==> src/rtl/door_manager_if.sv <==
// rtl/door_manager_if.sv - door ROM fetch bus and stage-transition handshake
//
// Purpose: groups the door ROM port and the transition request/acknowledge
//          handshake of door_manager into one bundle.
// Signals:
//   rom_addr       door ROM address {stageCode, idx}      (master -> slave)
//   rom_data       26-bit door entry, one cycle after addr  (slave -> master)
//   trans_req      transition request                      (master -> slave)
//   trans_ack      transition acceptance                   (slave -> master)
//   newStageCode   target stage of the pending request     (master -> slave)
//   real_new_posX  arrival X in world pixels               (master -> slave)
//   hit_idx        door index of the pending/last request  (master -> slave)
interface door_manager_if #(
    parameter int DOORS   = 4,
    parameter int STAGE_W = 5,
    parameter int CW      = 16
);
    localparam int IW = (DOORS > 1) ? $clog2(DOORS) : 1;

    logic [STAGE_W+IW-1:0] rom_addr;
    logic [25:0]           rom_data;
    logic                  trans_req;
    logic                  trans_ack;
    logic [4:0]            newStageCode;
    logic [CW-1:0]         real_new_posX;
    logic [IW-1:0]         hit_idx;

    modport master (
        output rom_addr,
        input  rom_data,
        output trans_req,
        input  trans_ack,
        output newStageCode,
        output real_new_posX,
        output hit_idx
    );

    modport slave (
        input  rom_addr,
        output rom_data,
        input  trans_req,
        output trans_ack,
        input  newStageCode,
        input  real_new_posX,
        input  hit_idx
    );
endinterface

==> src/rtl/door_manager.sv <==
// rtl/door_manager.sv - per-frame door scan, door drawing and stage transition requests
//
// Purpose: once per video frame reads every door of the current stage from the
//          door ROM into a local cache, checks whether the character hitbox lies
//          fully inside one of the doors and, if so, raises a transition request
//          that is held until acknowledged, followed by a cooldown measured in
//          frames. In parallel it flags screen pixels that fall on a cached door.
// Ports:
//   clk, rst_n                 clock, asynchronous active-low reset
//   stageCode                  current stage
//   frame_start                one-cycle pulse per frame, starts a scan
//   stage_posX/Y               world scroll offset (px)
//   CounterX/Y                 current screen pixel
//   char_x0/x1/y0/y1           character hitbox, world px, inclusive
//   bus (master)               door ROM port and transition handshake
//   drawAny                    registered: current pixel lies in an enabled door
//   scan_busy                  ROM scan in progress
module door_manager #(
    parameter int DOORS    = 4,
    parameter int STAGE_W  = 5,
    parameter int CW       = 16,
    parameter int COOLDOWN = 30
) (
    input  logic               clk,
    input  logic               rst_n,
    input  logic [STAGE_W-1:0] stageCode,
    input  logic               frame_start,
    input  logic [CW-1:0]      stage_posX,
    input  logic [CW-1:0]      stage_posY,
    input  logic [CW-1:0]      CounterX,
    input  logic [CW-1:0]      CounterY,
    input  logic [CW-1:0]      char_x0,
    input  logic [CW-1:0]      char_x1,
    input  logic [CW-1:0]      char_y0,
    input  logic [CW-1:0]      char_y1,
    door_manager_if.master     bus,
    output logic               drawAny,
    output logic               scan_busy
);
    localparam int IW    = (DOORS > 1) ? $clog2(DOORS) : 1;
    localparam int TW    = CW - 5;
    localparam int CNT_W = (COOLDOWN > 0) ? $clog2(COOLDOWN + 1) : 1;

    localparam logic [IW-1:0]    LAST_IDX  = IW'(DOORS - 1);
    localparam logic [CNT_W-1:0] COOL_INIT = CNT_W'(COOLDOWN);

    typedef enum logic [2:0] {
        IDLE,
        FETCH,
        CAPTURE,
        EVAL,
        REQ,
        COOL
    } state_t;

    state_t             state, stateNext;
    logic [IW-1:0]      idx, idxNext;
    logic [CNT_W-1:0]   coolCnt;
    logic               coolScan;
    logic [STAGE_W-1:0] stageReg;
    logic [25:0]        cache [DOORS];

    logic stageChg;
    logic startScan;
    logic doCapture;
    logic loadReq;
    logic loadCool;
    logic decCool;

    // Door geometry decoded from the cache
    logic [4:0]       dX   [DOORS];
    logic [4:0]       dY   [DOORS];
    logic [4:0]       dH   [DOORS];
    logic [4:0]       dLo  [DOORS];
    logic [5:0]       yDiff[DOORS];
    logic [CW-1:0]    dx0  [DOORS];
    logic [CW-1:0]    dx1  [DOORS];
    logic [CW-1:0]    dy0  [DOORS];
    logic [CW-1:0]    dy1  [DOORS];
    logic [DOORS-1:0] dOn;

    logic          anyHit;
    logic [IW-1:0] hitSel;

    logic [CW-1:0] worldX, worldY;
    logic [TW-1:0] tileX, tileY;
    logic          drawNext;

    assign stageChg = (stageCode != stageReg);

    always_comb begin
        for (int i = 0; i < DOORS; i++) begin
            dX[i]    = cache[i][4:0];
            dY[i]    = cache[i][9:5];
            dH[i]    = cache[i][14:10];
            // Top tile row; a door taller than its bottom row clamps to row 0
            yDiff[i] = {1'b0, dY[i]} - {1'b0, dH[i]};
            dLo[i]   = yDiff[i][5] ? 5'd0 : yDiff[i][4:0];
            dOn[i]   = cache[i][25] && (dH[i] != 5'd0);
            dx0[i]   = CW'({dX[i], 5'b00000});
            dx1[i]   = dx0[i] | CW'(31);
            dy0[i]   = CW'({dLo[i], 5'b00000});
            dy1[i]   = CW'({dY[i], 5'b00000}) - CW'(1);
        end
    end

    // Lowest-index door fully containing the character wins
    always_comb begin
        anyHit = 1'b0;
        hitSel = '0;
        for (int i = DOORS - 1; i >= 0; i--) begin
            if (dOn[i] && (dx0[i] <= char_x0) && (char_x1 <= dx1[i]) &&
                (dy0[i] <= char_y0) && (char_y1 <= dy1[i])) begin
                anyHit = 1'b1;
                hitSel = IW'(i);
            end
        end
    end

    // Pixel-to-tile lookup against the cache; world coordinates wrap at CW bits
    assign worldX = CounterX + stage_posX;
    assign worldY = CounterY + stage_posY;
    assign tileX  = worldX[CW-1:5];
    assign tileY  = worldY[CW-1:5];

    always_comb begin
        drawNext = 1'b0;
        for (int i = 0; i < DOORS; i++) begin
            if (dOn[i] && (tileX == TW'(dX[i])) &&
                (tileY >= TW'(dLo[i])) && (tileY < TW'(dY[i]))) begin
                drawNext = 1'b1;
            end
        end
    end

    always_ff @(posedge clk or negedge rst_n) begin
        if (!rst_n) begin
            state <= IDLE;
        end else begin
            state <= stateNext;
        end
    end

    always_comb begin
        stateNext = state;
        idxNext   = idx;
        startScan = 1'b0;
        doCapture = 1'b0;
        loadReq   = 1'b0;
        loadCool  = 1'b0;
        decCool   = 1'b0;
        case (state)
            IDLE: begin
                if (frame_start) begin
                    stateNext = FETCH;
                    idxNext   = '0;
                    startScan = 1'b1;
                end
            end
            FETCH: begin
                stateNext = CAPTURE;
            end
            CAPTURE: begin
                doCapture = 1'b1;
                if (idx == LAST_IDX) begin
                    stateNext = EVAL;
                end else begin
                    stateNext = FETCH;
                    idxNext   = idx + IW'(1);
                end
            end
            EVAL: begin
                // Scans launched during cooldown only refresh the cache
                if (anyHit && !coolScan) begin
                    stateNext = REQ;
                    loadReq   = 1'b1;
                end else if (coolCnt != '0) begin
                    stateNext = COOL;
                end else begin
                    stateNext = IDLE;
                end
            end
            REQ: begin
                if (bus.trans_ack) begin
                    loadCool  = 1'b1;
                    stateNext = (COOLDOWN == 0) ? IDLE : COOL;
                end
            end
            COOL: begin
                if (coolCnt == '0) begin
                    stateNext = IDLE;
                end else if (frame_start) begin
                    decCool   = 1'b1;
                    stateNext = FETCH;
                    idxNext   = '0;
                    startScan = 1'b1;
                end
            end
            default: begin
                stateNext = IDLE;
            end
        endcase
        // A stage switch invalidates a scan in flight: start over from door 0
        if (stageChg && ((state == FETCH) || (state == CAPTURE))) begin
            stateNext = FETCH;
            idxNext   = '0;
            doCapture = 1'b0;
        end
    end

    assign bus.trans_req = (state == REQ);
    assign scan_busy     = (state == FETCH) || (state == CAPTURE);

    always_ff @(posedge clk or negedge rst_n) begin
        if (!rst_n) begin
            idx               <= '0;
            coolCnt           <= '0;
            coolScan          <= 1'b0;
            stageReg          <= '0;
            drawAny           <= 1'b0;
            bus.rom_addr      <= '0;
            bus.newStageCode  <= '0;
            bus.real_new_posX <= '0;
            bus.hit_idx       <= '0;
        end else begin
            idx      <= idxNext;
            stageReg <= stageCode;
            drawAny  <= drawNext;
            // Address is registered so the ROM sees it for the whole FETCH cycle
            if (stateNext == FETCH) begin
                bus.rom_addr <= {stageCode, idxNext};
            end
            if (startScan) begin
                coolScan <= (state == COOL);
            end
            if (loadCool) begin
                coolCnt <= COOL_INIT;
            end else if (decCool) begin
                coolCnt <= coolCnt - CNT_W'(1);
            end
            if (loadReq) begin
                bus.newStageCode  <= cache[hitSel][19:15];
                bus.real_new_posX <= CW'({cache[hitSel][24:20], 5'b00000});
                bus.hit_idx       <= hitSel;
            end
        end
    end

    always_ff @(posedge clk or negedge rst_n) begin
        if (!rst_n) begin
            for (int i = 0; i < DOORS; i++) begin
                cache[i] <= '0;
            end
        end else if (stageChg) begin
            for (int i = 0; i < DOORS; i++) begin
                cache[i][25] <= 1'b0;
            end
        end else if (doCapture) begin
            cache[idx] <= bus.rom_data;
        end
    end
endmodule

==> src/flat_wrapper.sv <==
// flat-port wrapper written by rule: the top's interface ports become plain ports
module door_manager_flat 
#(
    parameter int DOORS    = 4,
    parameter int STAGE_W  = 5,
    parameter int CW       = 16,
    parameter int COOLDOWN = 30
)
  (clk, rst_n, stageCode, frame_start, stage_posX, stage_posY, CounterX, CounterY, char_x0, char_x1, char_y0, char_y1, drawAny, scan_busy, bus_rom_addr, bus_rom_data, bus_trans_req, bus_trans_ack, bus_newStageCode, bus_real_new_posX, bus_hit_idx);
  door_manager_if #(.DOORS(DOORS), .STAGE_W(STAGE_W), .CW(CW)) bus_i ();
  input  logic clk;
  input  logic rst_n;
  input  logic [STAGE_W-1:0] stageCode;
  input  logic frame_start;
  input  logic [CW-1:0] stage_posX;
  input  logic [CW-1:0] stage_posY;
  input  logic [CW-1:0] CounterX;
  input  logic [CW-1:0] CounterY;
  input  logic [CW-1:0] char_x0;
  input  logic [CW-1:0] char_x1;
  input  logic [CW-1:0] char_y0;
  input  logic [CW-1:0] char_y1;
  output logic drawAny;
  output logic scan_busy;
  output wire logic [$bits(bus_i.rom_addr)-1:0] bus_rom_addr;
  input wire logic [$bits(bus_i.rom_data)-1:0] bus_rom_data;
  output wire logic [$bits(bus_i.trans_req)-1:0] bus_trans_req;
  input wire logic [$bits(bus_i.trans_ack)-1:0] bus_trans_ack;
  output wire logic [$bits(bus_i.newStageCode)-1:0] bus_newStageCode;
  output wire logic [$bits(bus_i.real_new_posX)-1:0] bus_real_new_posX;
  output wire logic [$bits(bus_i.hit_idx)-1:0] bus_hit_idx;
  assign bus_rom_addr = bus_i.rom_addr;
  assign bus_i.rom_data = bus_rom_data;
  assign bus_trans_req = bus_i.trans_req;
  assign bus_i.trans_ack = bus_trans_ack;
  assign bus_newStageCode = bus_i.newStageCode;
  assign bus_real_new_posX = bus_i.real_new_posX;
  assign bus_hit_idx = bus_i.hit_idx;
  door_manager #(.DOORS(DOORS), .STAGE_W(STAGE_W), .CW(CW), .COOLDOWN(COOLDOWN)) u_core (.clk(clk), .rst_n(rst_n), .stageCode(stageCode), .frame_start(frame_start), .stage_posX(stage_posX), .stage_posY(stage_posY), .CounterX(CounterX), .CounterY(CounterY), .char_x0(char_x0), .char_x1(char_x1), .char_y0(char_y0), .char_y1(char_y1), .bus(bus_i), .drawAny(drawAny), .scan_busy(scan_busy));
endmodule
==> config.mk <==
export PLATFORM = asap7
export DESIGN_NAME = door_manager_flat
export DESIGN_NICKNAME = d
export VERILOG_FILES = /design/src/rtl/door_manager_if.sv /design/src/rtl/door_manager.sv /design/src/flat_wrapper.sv
export SDC_FILE = /design/constraint.sdc
export NUM_CORES = 1
export LEC_CHECK = 0
export BUFFER_PORTS_ARGS = -buffer_cell BUFx2_ASAP7_75t_R
export CAP_MARGIN = 0
export CORE_MARGIN = 2
export CORE_UTILIZATION = 45
export CORNER = TC
export DETAILED_ROUTE_END_ITERATION = 12
export GPL_TIMING_DRIVEN = 1
export PLACE_DENSITY = 0.67
export SETUP_SLACK_MARGIN = 50.0
export SKIP_CTS_REPAIR_TIMING = 1
export SYNTH_ARGS = -nofsm -noshare
export SYNTH_HDL_FRONTEND = slang
export SYNTH_SLANG_ARGS = --single-unit
export TNS_END_PERCENT = 5
==> constraint.sdc <==
# times in ps, capacitances in fF
create_clock -name clk -period 1800 [get_ports clk]
set_clock_uncertainty 20 [all_clocks]
set_input_delay 180 -clock clk [delete_from_list [all_inputs] [get_ports clk]]
set_output_delay 180 -clock clk [all_outputs]
set_load 1 [all_outputs]
==> flow_metrics.env, run 1 <==
export IMPL_run_status="finished clean"
export IMPL_grt_max_degree=79
export IMPL_htree_levels=4
export IMPL_drt_vias_per_instance=7.47
export IMPL_path_delay_family="adder cells"
export IMPL_initial_core_util_pct=46.1
export IMPL_cts_tree="built"
export IMPL_first_iter_violations=276
export IMPL_grt_pass1_wl_um=5800
export IMPL_rows=68
export IMPL_synth_avg_cell_area_um2=0.134
export IMPL_portBuffers=164
export IMPL_final_common_cell="BUFx2"
export IMPL_gr_total_overflow=0
export IMPL_synth_async_reset_ratio_pct=100
export IMPL_core_area_um2=342
export IMPL_clockBufferDepth=2
export IMPL_drt_total_wl_um=3860
export IMPL_fmax_mhz=1380
export IMPL_grt_pass1_vias=10500
export IMPL_die_height_um=22.7
export IMPL_power_leakage_nw=146
export IMPL_slew_headroom_pct=36.5
export IMPL_worstPathBufferInverterCount=2
export IMPL_clock_sinks=140
export IMPL_cts_root_buf="BUFx4"
export IMPL_die_area_um2=517
export IMPL_drtPass1Iterations=5
export IMPL_drive_gt1_share_pct=35.3
export IMPL_grt_util_m3_pct=17.3
export IMPL_final_cells=1587
export IMPL_synthTopCellsByArea="DFFASRHQNx1, AO21x1, NOR2x1, XNOR2x2, MAJx2"
export IMPL_ys_ff_latch=140
export IMPL_dp_hpwl_um=2900
export IMPL_vias=11800
export IMPL_crit_start="CounterX[2]"
export IMPL_cp_data_required_time_ps=1840
export IMPL_final_cell_mix="BUFx2, AO21x1, DFFASRHQNx1, TIEHIx1, NOR2x1"
export IMPL_min_from="u_core.bus.real_new_posX[7]"
export IMPL_reg2reg_from="u_core.cache[31]"
export IMPL_wire_per_inst_um=2.43
export IMPL_grt_m2_usage_pct=20.4
export IMPL_post_place_cells=1555
export IMPL_place_gp_congestion=0.586
export IMPL_power_total_uw=255
export IMPL_crit_slowest_cell="AND5x1"
export IMPL_synth_compound_area_share_pct=26.0
export IMPL_max_stage_delay_ps=43
export IMPL_hp_class="flop to flop"
export IMPL_synth_top_area_share_pct=33.6
export IMPL_drc=0
export IMPL_insertion_delay_ps=86
export IMPL_synth_fa_ha_area_share_pct=6.04
export IMPL_synth_cell_type_count=47
export IMPL_critPathCaptureType="flop"
export IMPL_ys_seq_area_share_pct=33.6
export IMPL_drv_cap=0
export IMPL_io_pins=196
export IMPL_synth_comb_area_leader="compound AO/OA/AOI/OAI gates"
export IMPL_detail_route_antenna_nets=0
export IMPL_final_nets=1613
export IMPL_yosysTopAreaCell="DFFASRHQNx1"
export IMPL_fin_setup_tns_ps=0
export IMPL_netlist_area_um2=158
export IMPL_period_share_pct=40.2
export IMPL_worstSetupPathType="primary input to flop"
export IMPL_area_growth_pct=14.0
export IMPL_final_setup_viol_count=0
export IMPL_power_density_nw_per_um2=1410
export IMPL_fp_dieW_um=22.7
export IMPL_cp_max_fo=3
export IMPL_finalHoldViolCount=0
export IMPL_fin_crit_ps=723
export IMPL_grt_usage_pct=8.81
export IMPL_vdd_ir_drop_max_mv=0.626
export IMPL_synth_xor_area_share_pct=8.05
export IMPL_crit_path_frequent_cell="MAJx2"
export IMPL_clk_pin_slew_ps=16
export IMPL_m4_usage_pct=2.95
export IMPL_cts_buffers=17
export IMPL_busiest_layer="M2"
export IMPL_crit_arrival_ps=763
export IMPL_diodes=0
export IMPL_synth_simple_area_share_pct=19.0
export IMPL_maxSlewViolCount=0
export IMPL_yosysWarnings=1
export IMPL_worst_pin_slew_ps=203
export IMPL_synth_top_flop_cell="DFFASRHQNx1"
export IMPL_path_cells="BUFx2 -> OA211x2 -> AO221x1 -> OA22x2 -> MAJx2 -> MAJx2 -> MAJx2 -> MAJx2 -> MAJx2 -> MAJx2 -> INVx1 -> FAx1 -> FAx1 -> XNOR2x2 -> XNOR2x2 -> AND4x1 -> AND5x1 -> AND4x1 -> OA31x2"
export IMPL_rsz0062_at_grt="no"
export IMPL_startpoint_type="primary input"
export IMPL_synth_cells=1176
path summary, 6_finish.rpt:
kind | cells after the start | end | slack (ps)
worst max-delay path | 19 | u_core.drawAny | 1077
worst min-delay path | 1 | u_core.bus.real_new_posX[7] | 38
min in group asynchronous | 1 | u_core.cache[49] | 109
worst max register to register | 15 | u_core.bus.real_new_posX[6] | 1106
max in group asynchronous | 2 | u_core.cache[6] | 1469
worst min register to register | 1 | u_core.bus.real_new_posX[7] | 38
cell usage after synthesis (14+ instances only):
library cell / n
AND2x2: 38
AO21x1: 162
BUFx2: 63
AOI21x1: 28
AOI211x1: 14
NOR2x1: 123
DFFASRHQNx1: 140
OA211x2: 26
AND3x1: 38
MAJx2: 54
OA21x2: 42
AND4x1: 14
OR3x1: 25
NAND2x1: 37
XOR2x2: 28
AO221x1: 21
XNOR2x2: 49
OR4x1: 20
INVx1: 115
OR2x2: 29
logic make-up after synthesis:
logic type                 Yosys count
buffers and inverters              194
other                                2
DFF                                140
xor gates and xnor gates            79
adders and majority gates           66
AOI/OAI and AO/OA                  362
and+or+nand+nor                    333
layer usage:
| metal | wire, um | vias up | share of wire, % |
|---|---|---|---|
| M1 | - | 4429 | - |
| M2 | 1450 | 6636 | 38 |
| M3 | 1810 | 700 | 47 |
| M4 | 445 | 82 | 12 |
| M5 | 142 | 2 | 3.7 |
| M6 | 0 | 0 | 0 |
| M7 | 0 | - | 0 |
worst register-to-register path, delay by kind of cell (launching register included):
kind,cells,stage delay (ps)
AOI/OAI and AO/OA,7,267
adders and majority gates,2,78
and+or+nand+nor,5,217
DFF,1,83
buffers and inverters,1,20
power by group:
group          switching, mW  leakage (nW)  internal, mW
Sequential           0.00669          27.5        0.0849
Combinational         0.0358           111        0.0379
Clock                 0.0402          7.14        0.0489
through the flow:
stage | instance area [um2] | utilization [%] | worst slack (ps) | hold slack [ps]
floorplan | 164 | - | 1036 | 36.2
global placement | 175 | 51.1 | 1001 | 38.3
detailed placement | 175 | 51.1 | 998 | 38.5
CTS | 180 | 52.6 | 1079 | 38.6
global route | 180 | 52.6 | 1067 | 40.0
finish | 180 | 52.6 | 1077 | 38.5
state kept, by name (all words and copies together) (netlist names):
register and flops:
u_core.cache 104, u_core.bus.rom_addr 7, u_core.bus.newStageCode 5, u_core.bus.real_new_posX 5, u_core.coolCnt 5, u_core.stageReg 5, u_core.state 3, u_core.bus.hit_idx 2
u_core.idx 2, u_core.coolScan 1, u_core.drawAny 1
layout make-up:
class                   instances  area [um2]
flip-flops and latches        140        53.1
fillers                      1825         162
inverters                     117        5.15
clock buffers                  21        4.02
well taps                     136        3.97
repair buffers                171        12.6
tie cells                     151        6.60
clock inverters                11        1.21
multi-input cells             840        93.3
(Power assumes the default switching activity.)
==> inputs of run 2 (changes only) <==
- ABC_AREA: not set -> 1
- PLACE_DENSITY: 0.67 -> 0.69
- clock period: 1800 -> 580 ps (I/O delays scaled with it)
==> run 2 against run 1 <==
The run now ends with negative hold slack unresolved. Wire length grew 13%. First-iteration DRC count shrank 12%. Final cell count grew 24%. Count of clock-buffer cells in the layout is the same. Core utilization grew 1.7 points.
==> flow_metrics.env, run 2 <==
export IMPL_drv_cap=0
export IMPL_maxSlewViolCount=0
export IMPL_grt_util_m3_pct=18.0
export IMPL_power_leakage_nw=175
export IMPL_top_register="u_core.cache"
export IMPL_rows=72
export IMPL_drtPass1Iterations=4
export IMPL_synth_cell_type_count=43
export IMPL_finalHoldViolCount=1
export IMPL_largest_register_ffs=104
export IMPL_slew_headroom_pct=27.0
export IMPL_netlist_area_um2=175
export IMPL_grt_max_degree=79
export IMPL_synth_comb_area_leader="compound AO/OA/AOI/OAI gates"
export IMPL_final_setup_viol_count=0
export IMPL_cp_data_required_time_ps=637
export IMPL_fmax_mhz=1890
export IMPL_io_pins=196
export IMPL_setup_slack_ps=52.1
export IMPL_diodes=0
export IMPL_crit_arrival_ps=585
export IMPL_grt_usage_pct=9.01
export IMPL_cts_root_buf="BUFx4"
export IMPL_drc=0
export IMPL_post_place_cells=1855
export IMPL_final_nets=1981
export IMPL_reg_largest_list="u_core.cache (104), u_core.bus.rom_addr (7)"
export IMPL_fp_dieW_um=23.7
export IMPL_yosysTopAreaCell="DFFASRHQNx1"
export IMPL_grt_pass1_wl_um=6560
export IMPL_vias=13700
export IMPL_drt_vias_per_instance=6.99
export IMPL_synthTopCellsByArea="DFFASRHQNx1, NOR2x1, AOI21x1, AO21x1, NAND2x1"
export IMPL_cp_max_fo=7
export IMPL_synth_xor_area_share_pct=5.85
export IMPL_post_place_ws_ps=4.77
export IMPL_core_area_um2=382
export IMPL_hp_class="primary input to async pin"
export IMPL_max_stage_delay_ps=61
export IMPL_rsz0062_at_grt="yes"
export IMPL_grt_pass1_vias=12300
export IMPL_synth_cells=1429
export IMPL_synth_common_cells="INVx1, NOR2x1, AO21x1, DFFASRHQNx1, NAND2x1"
export IMPL_synth_most_common_cell="INVx1"
export IMPL_place_gp_congestion=0.597
export IMPL_m4_usage_pct=2.68
export IMPL_die_area_um2=564
export IMPL_path_cells="INVx1 -> NAND2x1 -> FAx1 -> FAx1 -> INVx1 -> NOR2x1 -> OAI21x1 -> INVx2 -> NAND2x2 -> NOR2x1 -> AO21x1 -> INVx1 -> OAI21x1 -> AOI21x1 -> NOR2x2 -> AOI21x1 -> BUFx3 -> AOI21x1 -> BUFx6f -> NAND3x1 -> NAND2x1"
export IMPL_run_status="finished, violations left"
export IMPL_ys_ff_latch=140
export IMPL_busiest_layer="M2"
export IMPL_reg2reg_from="u_core.cache[36]"
export IMPL_synth_fa_ha_area_share_pct=2.29
export IMPL_clock_sinks=140
export IMPL_cts_tree="built"
export IMPL_drive_gt1_share_pct=28.7
export IMPL_initial_core_util_pct=45.9
export IMPL_final_cell_mix="BUFx2, INVx1, NOR2x1"
export IMPL_dp_hpwl_um=3500
export IMPL_clockBufferDepth=2
export IMPL_vdd_ir_drop_max_mv=2.84
export IMPL_crit_start="u_core.cache[36]"
export IMPL_wire_per_inst_um=2.22
export IMPL_fin_crit_ps=528
export IMPL_cts_buffers=17
export IMPL_crit_slowest_cell="DFFASRHQNx1"
export IMPL_period_share_pct=91.0
export IMPL_power_density_nw_per_um2=5020
export IMPL_synth_avg_cell_area_um2=0.123
export IMPL_detail_route_antenna_nets=0
export IMPL_synth_async_reset_ratio_pct=100
export IMPL_gr_total_overflow=0
export IMPL_insertion_delay_ps=86
export IMPL_synth_top_flop_cell="DFFASRHQNx1"
export IMPL_synth_top_area_share_pct=30.3
export IMPL_drt_total_wl_um=4370
export IMPL_htree_levels=4
export IMPL_first_iter_violations=242
export IMPL_synth_compound_area_share_pct=26.8
export IMPL_worst_pin_slew_ps=234
export IMPL_fin_setup_tns_ps=0
export IMPL_clk_pin_slew_ps=16
export IMPL_yosysWarnings=1
export IMPL_ys_seq_area_share_pct=30.3
export IMPL_area_growth_pct=18.3
export IMPL_worstSetupPathType="flop to flop"
export IMPL_die_height_um=23.7
export IMPL_final_common_cell="BUFx2"
export IMPL_synth_simple_area_share_pct=26.8
export IMPL_failed_checks="negative hold slack"
export IMPL_critPathCaptureType="flop"
export IMPL_startpoint_type="flop"
export IMPL_final_cells=1963
export IMPL_whs_ps=-0.124
export IMPL_portBuffers=164
export IMPL_grt_m2_usage_pct=20.5
[run 2: cell count changes in the layout (fill, tap and decap cells not counted), moves of 21 or more]
| cell | change |
|---|---|
| OAI21x1 | +72 |
| NOR2x1 | +35 |
| AOI21x1 | +84 |
| BUFx3 | +25 |
| MAJx2 | -42 |
| INVx1 | +74 |
| NAND2x1 | +91 |
| BUFx2 | +58 |
| XNOR2x2 | -31 |
| AO21x1 | -21 |
| AND3x1 | +41 |
| AND2x2 | +27 |
[run 2: cell type report]
cell class	count	area, um2
clock buffer	21	4.02
clock inverter	11	1.02
fill	2138	175
inverter	200	8.94
multi-input combinational	1029	109
sequential	140	53.1
tap	144	4.20
tie	151	6.60
timing repair buffer	267	20.9
[run 2: routing by layer]
| metal | up-vias | routed length, um |
|---|---|---|
| M5 | 0 | 197 |
| M7 | - | 0 |
| M4 | 130 | 490 |
| M1 | 5275 | - |
| M3 | 856 | 2130 |
| M6 | 0 | 0 |
| M2 | 7451 | 1550 |
[run 2: path summary, 6_finish.rpt]
| path | to | slack (ps) | cells past startpoint |
|---|---|---|---|
| setup / recovery | u_core.bus.rom_addr[5] | 52 | 21 |
| hold / removal | u_core.cache[69] | -0.1 | 2 |
| setup reg to reg | u_core.bus.rom_addr[5] | 52 | 21 |
| hold reg to reg | u_core.bus.rom_addr[3] | 48 | 3 |
| max in group asynchronous | u_core.cache[71] | 374 | 3 |
| min in group clk | u_core.cache[40] | 3 | 3 |
[run 2: critical path: cells and delay by family, from the launching register on]
family | cells | cell delay [ps]
compound gates | 6 | 131
fa+ha+maj | 2 | 66
flops | 1 | 61
buf+inv | 6 | 125
simple gates | 7 | 110
[run 2: report_power, final]
group          leakage [nW]  internal (mW)  switching, mW  total (mW)
clock network          7.18          0.152          0.126       0.278
registers              24.1          0.263         0.0305       0.294
logic                   144          0.199          0.270       0.470
[run 2: logic make-up (layout without fill, tap and decap cells)]
group                      Yosys count  after routing
adders and majority gates           24             24
and+or+nand+nor                    510            511
other                                2            151
buffers and inverters              259            499
DFF                                140            140
AOI/OAI and AO/OA                  430            430
xor gates and xnor gates            64             64
[run 2: per-stage QoR]
stage               cell area (um2)  hold WS, ps  util, %  power (mW)
floorplan                       182         16.8        -       0.677
finish                          208       -0.124     54.3        1.04
detailed placement              196         47.1     51.2       0.754
CTS                             201        -46.4     52.5        1.03
global placement                196         46.9     51.2       0.750
global route                    208        0.776     54.3        1.08
==> inputs of run 3 (changes only) <==
- PLACE_DENSITY: 0.69 -> 0.67
- clock period: 580 -> 620 ps (I/O delays scaled with it)
==> run 3 against run 2 <==
The run now ends clean. Wire length is 1.3% higher. Global-route usage is 0.19 points higher. Critical path depth fell by 1. Sequential cell count did not move. Die area stayed put. Setup slack improved by 20 ps. Combinational power is 7.2% lower. Sequential power fell by 6%. Critical path type unchanged. Highest routed layer is now M6.
==> flow_metrics.env, run 3 (synthesis gave the netlist of run 2 again) <==
export IMPL_run_status="finished clean"
export IMPL_clockBufferDepth=2
export IMPL_multi_input_area_um2=109
export IMPL_finalHoldViolCount=0
export IMPL_reg2reg_from="u_core.cache[36]"
export IMPL_worstPathBufferInverterCount=5
export IMPL_cts_buffers=17
export IMPL_drive_gt1_share_pct=27.9
export IMPL_gr_total_overflow=0
export IMPL_htree_levels=4
export IMPL_grt_max_degree=76
export IMPL_place_gp_congestion=0.597
export IMPL_post_place_ws_ps=37.8
export IMPL_grt_usage_pct=9.20
export IMPL_clock_sinks=140
export IMPL_power_total_uw=985
export IMPL_critPathCapture="u_core.bus.hit_idx[1]"
export IMPL_power_density_nw_per_um2=4780
export IMPL_final_setup_viol_count=0
export IMPL_fin_crit_ps=548
export IMPL_dp_hpwl_um=3550
export IMPL_first_iter_violations=323
export IMPL_die_height_um=23.7
export IMPL_diodes=0
export IMPL_drt_total_wl_um=4420
export IMPL_seq_area_um2=53.1
export IMPL_reg2reg_slack_ps=72
export IMPL_drc=0
export IMPL_worstSetupPathType="flop to flop"
export IMPL_final_nets=1966
export IMPL_final_common_cell="BUFx2"
export IMPL_slew_headroom_pct=32.8
export IMPL_clk_pin_slew_ps=15
export IMPL_wire_per_inst_um=2.27
export IMPL_fmax_mhz=1830
export IMPL_grt_pass1_vias=12200
export IMPL_vias=13800
export IMPL_whs_path_depth=3
export IMPL_grt_pass1_wl_um=6650
export IMPL_insertion_delay_ps=87
export IMPL_fp_dieW_um=23.7
export IMPL_drv_cap=0
export IMPL_power_leakage_nw=171
export IMPL_top_register="u_core.cache"
export IMPL_portBuffers=164
export IMPL_drtPass1Iterations=4
export IMPL_io_pins=196
export IMPL_rows=72
export IMPL_crit_slowest_cell="DFFASRHQNx1"
export IMPL_cts_root_buf="BUFx4"
export IMPL_path_delay_family="simple AND/OR/NAND/NOR gates"
export IMPL_cts_tree="built"
export IMPL_die_area_um2=564
export IMPL_max_stage_delay_ps=66
export IMPL_hp_class="primary input to flop"
export IMPL_area_growth_pct=17.5
export IMPL_fillerInstances=2093
export IMPL_setup_slack_ps=72.3
export IMPL_maxSlewViolCount=0
export IMPL_reg2reg_depth=20
export IMPL_fin_setup_tns_ps=0
export IMPL_final_cell_mix="BUFx2, INVx1, NOR2x1"
export IMPL_r2r_end="u_core.bus.hit_idx[1]"
export IMPL_rsz0062_at_grt="no"
export IMPL_startpoint_type="flop"
export IMPL_drt_vias_per_instance=7.08
export IMPL_worst_pin_slew_ps=215
export IMPL_period_share_pct=88.3
export IMPL_cp_max_fo=11
export IMPL_crit_start="u_core.cache[36]"
export IMPL_min_from="bus_rom_data[25]"
export IMPL_initial_core_util_pct=45.9
export IMPL_largest_register_ffs=104
export IMPL_vdd_ir_drop_max_mv=2.41
export IMPL_cp_data_required_time_ps=666
export IMPL_core_area_um2=382
export IMPL_crit_arrival_ps=594
export IMPL_path_cells="INVx1 -> NAND2x1 -> FAx1 -> FAx1 -> INVx1 -> NOR2x1 -> OAI21x1 -> INVx2 -> NAND2x1 -> NOR2x1 -> AO21x1 -> INVx1 -> OAI21x1 -> AOI21x1 -> NOR2x2 -> AOI21x1 -> BUFx6f -> NAND2x2 -> NOR2x1 -> AO21x2"
export IMPL_detail_route_antenna_nets=0
export IMPL_cp_depth=20
export IMPL_reg_largest_list="u_core.cache (104), u_core.bus.rom_addr (7)"
export IMPL_critPathCaptureType="flop"
[run 3: cell types whose count changed in the layout (fill, tap and decap cells not counted), sizes merged]
| cell | delta |
|---|---|
| BUF | -13 |
| CKINVDC | +1 |
| INV | -3 |
[run 3: metrics by stage]
| step | hold WS [ps] | utilization (%) | instances | instance area, um2 |
|---|---|---|---|---|
| global placement | 47.0 | 51.1 | 1852 | 195 |
| CTS | -41.5 | 52.6 | 1884 | 201 |
| detailed placement | 47.2 | 51.1 | 1852 | 195 |
| floorplan | 20.8 | - | 1578 | 182 |
| finish | 3.57 | 54.0 | 1948 | 206 |
| global route | 0.434 | 54.0 | 1948 | 206 |
[run 3: final cells by class]
class	instances	share of cell area (%)
repair buffers	252	9.24
inverters	200	4.33
multi-input cells	1029	52.7
flip-flops and latches	140	25.7
clock buffers	23	2.20
tie cells	151	3.20
well taps	144	2.04
clock inverters	9	0.523
[run 3: layer usage]
| layer | GRT usage (%) | share of wire (%) | vias to the layer above | wire (um) |
|---|---|---|---|---|
| M7 | 0 | 0 | - | 0 |
| M6 | 0 | 0.068 | 0 | 3 |
| M5 | 2.64 | 4.0 | 2 | 177 |
| M4 | 2.64 | 10 | 131 | 448 |
| M3 | 18.4 | 49 | 803 | 2150 |
| M2 | 21.3 | 37 | 7602 | 1640 |
| M1 | - | - | 5245 | - |
[run 3: worst min-delay path: cells and delay by family]
| kind | cells | cell delay, ps |
|---|---|---|
| compound gates | 1 | 22 |
| buf+inv | 2 | 38 |
[run 3: how the worst min path moves through the flow]
stage               slack [ps]                endpoint
floorplan                   21   u_core.bus.hit_idx[0]
global placement            47  u_core.bus.rom_addr[4]
detailed placement          47  u_core.bus.rom_addr[6]
CTS                        -42      u_core.stageReg[1]
global route               0.4       u_core.cache[103]
finish                       4       u_core.cache[103]
[run 3: where the power goes]
group	internal, mW	switching (mW)	leakage (nW)
logic	0.184	0.251	139
clock network	0.158	0.116	7.80
registers	0.246	0.0286	24.1
